`src/rtl/utopia1_phy_cell_source_pkg.sv`:
```
// Shared ATM/Utopia definitions: cell type, PHY source state and the header HEC function.
package utopia1_phy_cell_source_pkg;

  localparam int unsigned CellOctets = 53;
  localparam int unsigned IdxW       = 6;
  localparam logic [IdxW-1:0] LastIdx = IdxW'(CellOctets - 1);

  // Mem[0] is the first octet on the wire and occupies the most significant byte.
  typedef struct packed {
    logic [0:CellOctets-1][7:0] Mem;
  } ATMCellType;

  typedef enum logic [1:0] {
    StIdle,
    StReady,
    StSend
  } UtopiaPhyStateType;

  // CRC-8 (x^8+x^2+x+1), zero seed, MSB first over the four header octets, coset 8'h55.
  function automatic logic [7:0] hec(input logic [31:0] header);
    logic [7:0] crc;
    logic       fb;
    crc = 8'h00;
    for (int i = 31; i >= 0; i--) begin
      fb  = crc[7] ^ header[i];
      crc = {crc[6:0], 1'b0} ^ (fb ? 8'h07 : 8'h00);
    end
    return crc ^ 8'h55;
  endfunction

endpackage

```
`src/rtl/utopia1_phy_cell_source_hec_gen.sv`:
```
// Combinational HEC generator over a 32-bit ATM header.
module atm_hec_gen
  import utopia1_phy_cell_source_pkg::*;
(
  input  logic [31:0] header,
  output logic [7:0]  hec_value
);

  // Wraps the shared package function so every user computes the same HEC.
  always_comb begin
    hec_value = hec(header);
  end

endmodule

```
`src/rtl/utopia1_phy_cell_source.sv`:
```
// Utopia level-1 PHY cell source: double-buffered 53-octet cells streamed under en_n/clav.
module utopia1_phy_cell_source
  import utopia1_phy_cell_source_pkg::*;
#(
  parameter bit          GenHEC = 1'b1,
  parameter int unsigned CntW   = 16
) (
  input  logic            clk,
  input  logic            rst_n,
  input  ATMCellType      cell_in,
  input  logic            cell_valid,
  output logic            cell_ready,
  input  logic            hec_err_inject,
  input  logic            en_n,
  output logic            clav,
  output logic [7:0]      data,
  output logic            soc,
  output logic [CntW-1:0] cell_cnt
);

  UtopiaPhyStateType state_q, state_d;
  ATMCellType        active_q, active_d;
  ATMCellType        pending_q, pending_d;
  logic              pending_full_q, pending_full_d;
  logic [IdxW-1:0]   idx_q, idx_d;
  logic [7:0]        data_q, data_d;
  logic              soc_q, soc_d;
  logic              clav_q, clav_d;
  logic [CntW-1:0]   cell_cnt_q, cell_cnt_d;

  logic       [7:0] gen_hec;
  ATMCellType       load_cell;
  logic             accept;
  logic             issue;

  atm_hec_gen u_hec_gen (
    .header    ({cell_in.Mem[0], cell_in.Mem[1], cell_in.Mem[2], cell_in.Mem[3]}),
    .hec_value (gen_hec)
  );

  // Cell as it will be stored: octet 4 optionally regenerated, then optionally corrupted.
  always_comb begin
    load_cell = cell_in;
    if (GenHEC) begin
      load_cell.Mem[4] = gen_hec;
    end
    load_cell.Mem[4] = load_cell.Mem[4] ^ {7'b0, hec_err_inject};
  end

  assign accept = cell_valid && !pending_full_q;
  // The active buffer is full exactly when the state is not idle.
  assign issue  = !en_n && (state_q != StIdle);

  // Next-state: octet issue and end-of-cell first, then place any accepted cell.
  always_comb begin
    state_d        = state_q;
    active_d       = active_q;
    pending_d      = pending_q;
    pending_full_d = pending_full_q;
    idx_d          = idx_q;
    data_d         = data_q;
    soc_d          = 1'b0;
    cell_cnt_d     = cell_cnt_q;

    if (issue) begin
      data_d = active_q.Mem[idx_q];
      soc_d  = (idx_q == '0);
      if (idx_q == LastIdx) begin
        cell_cnt_d = cell_cnt_q + CntW'(1);
        idx_d      = '0;
        if (pending_full_q) begin
          active_d       = pending_q;
          pending_full_d = 1'b0;
          state_d        = StReady;
        end else begin
          state_d = StIdle;
        end
      end else begin
        idx_d   = idx_q + IdxW'(1);
        state_d = StSend;
      end
    end

    // Decided on the post-issue view so a cell freed at end-of-cell is reused at once.
    if (accept) begin
      if (state_d == StIdle) begin
        active_d = load_cell;
        idx_d    = '0;
        state_d  = StReady;
      end else begin
        pending_d      = load_cell;
        pending_full_d = 1'b1;
      end
    end

    clav_d = (state_d == StReady) || pending_full_d;
  end

  // State and output registers; reset aborts any partial cell.
  always_ff @(posedge clk or negedge rst_n) begin
    if (!rst_n) begin
      state_q        <= StIdle;
      active_q       <= '0;
      pending_q      <= '0;
      pending_full_q <= 1'b0;
      idx_q          <= '0;
      data_q         <= 8'h00;
      soc_q          <= 1'b0;
      clav_q         <= 1'b0;
      cell_cnt_q     <= '0;
    end else begin
      state_q        <= state_d;
      active_q       <= active_d;
      pending_q      <= pending_d;
      pending_full_q <= pending_full_d;
      idx_q          <= idx_d;
      data_q         <= data_d;
      soc_q          <= soc_d;
      clav_q         <= clav_d;
      cell_cnt_q     <= cell_cnt_d;
    end
  end

  assign cell_ready = !pending_full_q;
  assign clav       = clav_q;
  assign data       = data_q;
  assign soc        = soc_q;
  assign cell_cnt   = cell_cnt_q;

endmodule
```
`config.mk`:
```
export PLATFORM = asap7
export DESIGN_NAME = utopia1_phy_cell_source
export DESIGN_NICKNAME = d
export VERILOG_FILES = /design/src/rtl/utopia1_phy_cell_source_pkg.sv /design/src/rtl/utopia1_phy_cell_source_hec_gen.sv /design/src/rtl/utopia1_phy_cell_source.sv
export SDC_FILE = /design/constraint.sdc
export NUM_CORES = 2
export LEC_CHECK = 0
export BUFFER_PORTS_ARGS = -buffer_cell BUFx2_ASAP7_75t_R
export CORE_MARGIN = 0.5
export CORE_UTILIZATION = 54
export CORNER = TC
export CTS_BUF_LIST = BUFx16f_ASAP7_75t_R
export DETAILED_ROUTE_END_ITERATION = 16
export PLACE_DENSITY = 0.82
export SETUP_SLACK_MARGIN = 10.0
export SYNTH_ARGS = -nofsm -noshare
export SYNTH_HDL_FRONTEND = slang
export SYNTH_SLANG_ARGS = --single-unit
```
`constraint.sdc`:
```
# times in ps, capacitances in fF
create_clock -name clk -period 414 [get_ports clk]
set_input_delay 82.8 -clock clk [delete_from_list [all_inputs] [get_ports clk]]
set_output_delay 82.8 -clock clk [all_outputs]
set_load 10 [all_outputs]
```
# Word level (Yosys, flattened, before mapping)
# Cells that the tools add are included.
word_totals:
  reg_bits: 883
  wordCells: 248
  inputBits: 429
  output_inout_bits: 27
op_classes:
  eq_ne: 2
  n_lt_le_gt_ge: 1
  reduce_logical: 10
  bitwise_logic: 66
  addsub: 2
  muxes: 54
ops:
  columns: ["operator", "n"]
  rows:
  - ["2-to-1 mux 424 bit", 5]
  - ["XOR 8 bit", 31]
  - ["2-to-1 mux 3 bit", 32]
  - ["binary-select mux 8 bit (select 6 bit)", 1]
  - ["XOR 1 bit", 30]
  - ["2-to-1 mux 6 bit", 4]
  - ["adder 16 x 1 -> 16 bit, second input constant", 1]
  - ["2-to-1 mux 8 bit", 2]
  - ["2-to-1 mux 2 bit", 4]
  - ["XOR 8 x 1 -> 8 bit", 1]
  - [">= comparator 7 bit, second input constant", 1]
  - ["inverter 6 -> 7 bit", 1]
  - ["adder 6 x 1 -> 6 bit, second input constant", 1]
  - ["equality test 6 bit, second input constant", 1]
  - ["logical NOT 6 bit", 1]
  - ["2-to-1 mux 1 bit", 6]
  - ["inverter 4 bit", 1]
  - ["AND reduction 2 bit", 2]
  - ["equality test 2 x 1 -> 1 bit, second input constant", 1]
  - ["logical AND 1 bit", 2]
  - ["logical NOT 1 bit", 2]
  - ["logical NOT 2 bit", 1]
  - ["nonzero test 2 bit", 1]
  - ["logical OR 1 bit", 1]
  - ["2 further kinds", 2]

# Depth between registers and ports, before layout
depth:
  word_depth: 97
  depth_mapped: 13

# Modules after synthesis
# Synthesis repeated with hierarchy kept, for this count alone.
unflattened:
  cells_unflattened: 4097
  hier_area_um2: 632.174
modules_own_cells:
  columns: ["module", "instances", "seq_area_each_um2", "cells_per_inst", "area_each_um2"]
  rows:
  - ["utopia1_phy_cell_source", 1, 334.728, 4012, 618.119]
  - ["atm_hec_gen", 1, 0.000, 85, 14.055]

# Least setup slack after synthesis
# OpenSTA, ideal clock, no wires.
synth_path:
  path_kind: "reg-to-reg"
  start: "reg idx_q[2]"
  end: "reg cell_cnt_q[15], in the netlist cell_cnt[15]"
  t_arrival_ps: 446.2
  path_stages_with_launch: 13
  period_less_slack_ps: 472.4
  t_required_ps: 387.8
  setup_slack_ps: -58.4
  cell_sequence: "DFFASRHQNx1 BUFx4f INVx2 AND4x2 INVx1 OR3x1 BUFx3 OR5x1 OR4x1 OR4x1 OR4x1 OR3x1 XNOR2x1"
synth_between:
  elab_chain_cells: 2
synth_rtl:
  columns: ["item", "line_no", "source"]
  rows:
  - ["from (decl)", "utopia1_phy_cell_source.sv:25", "logic [IdxW-1:0] idx_q, idx_d;"]
  - ["from (signal assigned)", "utopia1_phy_cell_source.sv:116", "idx_q <= idx_d;"]
  - ["equality test 6 bit", "utopia1_phy_cell_source.sv:68", "if (idx_q == LastIdx) begin"]
  - ["AND reduction 2 bit (no line)", null, null]
  - ["to (signal assigned)", "utopia1_phy_cell_source.sv:120", "cell_cnt_q <= cell_cnt_d;"]
  - ["to (decl)", "utopia1_phy_cell_source.sv:29", "logic [CntW-1:0] cell_cnt_q, cell_cnt_d;"]
# Every way passes these cells.
# A chain may end at the register's enable or synchronous reset.

# Final worst setup path
layout_path:
  start: "reg idx_q[2]"
  end: "reg pending_q[94] (netlist bit)"
layout_between:
  elab_chain_cells: 6
layout_rtl:
  columns: ["item", "line_no", "source"]
  rows:
  - ["equality test 6 bit", "utopia1_phy_cell_source.sv:68", null]
  - ["2-to-1 mux 2 bit", "utopia1_phy_cell_source.sv:68", null]
  - ["2-to-1 mux 2 bit", "utopia1_phy_cell_source.sv:65", "if (issue) begin"]
  - ["logical NOT 2 bit", "utopia1_phy_cell_source.sv:86", "if (state_d == StIdle) begin"]
  - ["inverter 1 bit (no line)", null, null]
  - ["AND reduction 2 bit (no line)", null, null]
  - ["to (signal assigned)", "utopia1_phy_cell_source.sv:114", "pending_q <= pending_d;"]
  - ["to (decl)", "utopia1_phy_cell_source.sv:23", "ATMCellType pending_q, pending_d;"]
# Every way passes these cells.

==> run_results.csv <==
group,metric,value,unit
finish,area_growth,17.87,%
grt,grt_pass1_vias,39670,
sta,setup_ws,-16.86,ps
synth,ys_ff_latch,883,
placed_design,port_buffers,447,
finish,final_cell_mix,"DFFASRHQNx1, TIEHIx1, NOR2x1",
drt,drt_iter0_drc,2151,
grt,grt_pass1_wl,22550,um
drt,drt-pass1-iter-count,6,
synth,syn_area,628.8,sq um
clocking,clockRootBuffer,"BUFx16f",
sta,clock_skew,11.92,ps
clocking,numCtsBuffers,47,
synth,yosysSeqAreaShare,53.23,%
power_and_ir_drop,p_leak,485.3,nW
drt,vias,45990,
clocking,clk_latency,91,ps
grt,grt_max_degree,92,
worst_setup_path,end_kind,"flip-flop",
sta,hold_viol_final,0,
clocking,clock_path_buffers,3,
power_and_ir_drop,p_sw,4.249,mW
clocking,clock-sinks,883,
run,maxCapViolCount,0,
sta,maxSlewViolCount,0,
power_and_ir_drop,p_per_area,16290,mW/mm^2
die,die_h,35.12,um
sta,finalSetupViolations,114,
die,dieArea,0.001234,sq mm
worst_setup_path,path_class,"reg2reg",
status,status,"complete, but fails checks",
grt,grt.total_usage,14.47,%
sta,tightest_slew,223.8,ps
die,start_util,54.24,%
power_and_ir_drop,switching_share,35.19,%
sta,rsz0062_at_grt,"yes",
finish,nets,5824,
finish,stdcell_area,741.1,sq um
clocking,path_clk_slew,23,ps
power_and_ir_drop,p_seq_share,44.6,%
power_and_ir_drop,p_comb_share,41.2,%
finish,fin_util,63.93,%
sta,max_freq,2321,MHz
sta,finalCritPeriodShare,104.1,%
placed_design,dp_hpwl,10810,um
placed_design,gp_congestion,0.6026,
synth,yosysUniqueCellTypes,29,
finish,antenna_cells,0,
power_and_ir_drop,power.internal,7.825,mW
placed_design,place_area,709.0,sq um
drt,post-route-drc-count,0,
worst_setup_path,startpoint_type,"flip-flop",
power_and_ir_drop,p_clk_share,14.2,%
synth,syn_inst,4079,
clocking,cts_max_level,2,
drt,wl_per_cell,2.701,um
die,num_rows,126,
min_path,hold_class,"in2reg",
drt,routed_wl,15520,um
drt,ant_nets,0,
status,violations,"setup timing",
sta,fin_tns_setup,-807.5,ps
die,core_area,0.001159,sq mm
worst_setup_path,crit_required,479,ps
sta,slew_headroom,30.06,%
grt,grt-ovfl-total,0,
clocking,cts_tree,"built",
power_and_ir_drop,ir_drop,0.006492,V
synth,avgSynthCellArea,0.1542,sq um
die,design.portCount,456,
drt,detail_route.vias_per_cell,8.003,
finish,drive_above_1_share,20.57,%
sta,period_needed,430.9,ps
worst_setup_path,crit_fanout,36,
die,die_w,35.12,um
synth,yosys_warnings,1,
worst_setup_path,arrival,496,ps
## cell type report
type / instances / area (sq um)
clock inverters: 38 / 2.595
fillers: 5428 / 418.1
inverters: 454 / 19.92
well taps: 316 / 9.215
tie cells: 883 / 38.62
clock buffers: 47 / 15.08
repair buffers: 695 / 67.88
flip-flops and latches: 883 / 334.7
multi-input cells: 2431 / 253.1
## sequential cells by signal (all words and copies together) (netlist names)
register,flops
active_q,424
data,8
pending_full_q,1
state_q,2
idx_q,6
soc,1
clav,1
pending_q,424
cell_cnt,16
## through the flow
step / hold slack, ps / power (mW) / setup WS, ps / std cells
after floorplan: 61.64 / 9.332 / -43.83 / 4961
after global placement: 67.01 / 10.16 / -34.40 / 5613
after detailed placement: 68.71 / 10.26 / -36.00 / 5613
after CTS: 3.115 / 11.96 / -8.131 / 5707
after global routing: 7.168 / 12.41 / -22.42 / 5747
final: 10.89 / 12.08 / -16.86 / 5747
## Yosys cell counts, drive strengths merged
library cell | count | area, sq um
OR2 | 3 | 0.2624
AND4 | 12 | 1.239
BUF | 310 | 22.66
OA211 | 168 | 19.60
TIEHI | 1 | 0.04374
OAI22 | 7 | 1.021
AO22 | 16 | 2.100
AO221 | 424 | 61.82
NOR2 | 847 | 74.10
AO21 | 488 | 42.69
AND3 | 14 | 1.225
OA22 | 1 | 0.1458
INV | 454 | 19.87
OA21 | 46 | 4.695
DFFASRHQN | 883 | 334.7
OR5 | 1 | 0.1166
XNOR2 | 77 | 12.36
XOR2 | 13 | 2.085
AOI21 | 1 | 0.1166
NAND2 | 209 | 18.28
AND2 | 18 | 1.575
OR3 | 57 | 4.986
OR4 | 21 | 2.143
OAI21 | 8 | 0.9331
## worst paths after layout
path	from	endpoint	slack [ps]	depth (start not counted)
max in group asynchronous	rst_n	pending_q[248]	227	3
min in group asynchronous	rst_n	pending_q[83]	19	2
max	idx_q[2]	pending_q[94]	-17	11
min reg2reg	cell_cnt[15]	cell_cnt[15]	68	2
min	cell_in[252]	pending_q[252]	11	2
max reg2reg	idx_q[2]	pending_q[94]	-17	11
## what timing repair did
action | CTS | global route
setup buffers | 3 | 22
hold endpoints to repair | 16 | 0
pin swaps | 7 | 20
gates cloned | 5 | 19
hold buffers | 1 | 0
gates resized for setup | 14 | 143
setup endpoints to repair | 392 | 470
## power by group through the flow
stage / registers [mW] / clock network [mW] / logic [mW]
after CTS: 5.37 / 1.71 / 4.88
after floorplan: 5.32 / 0 / 4.02
after global routing: 5.45 / 1.78 / 5.18
after detailed placement: 5.42 / 0 / 4.84
final: 5.39 / 1.71 / 4.98
after global placement: 5.39 / 0 / 4.77
## cells by family after synthesis
family                 synth area share [%]
AND/OR/NAND/NOR                       16.53
AO/OA/AOI/OAI                         21.17
flip-flops                            53.23
buffers and inverters                 6.764
XOR/XNOR                              2.298
other                              0.006956
## worst max-delay path: stages (launching register included)
cell         delay, ps
DFFASRHQNx1         69
INVx3               12
AND4x2              39
INVx1               10
OR3x1               35
BUFx3               24
BUFx4f              23
AND3x4              36
BUFx12f             23
BUFx3               55
NOR2x1              14
AO21x1              18
## routing by layer
layer / routed length [um] / vias to the layer above / track usage, %
M1: - / 15590 / -
M2: 4732 / 25180 / 36.06
M3: 7612 / 4741 / 29.08
M4: 2669 / 472 / 3.473
M5: 494 / 6 / 2.811
M6: 7 / 2 / 0.01029
M7: 5 / - / 0.04505
Note: power is estimated with default switching activity, not from simulation.
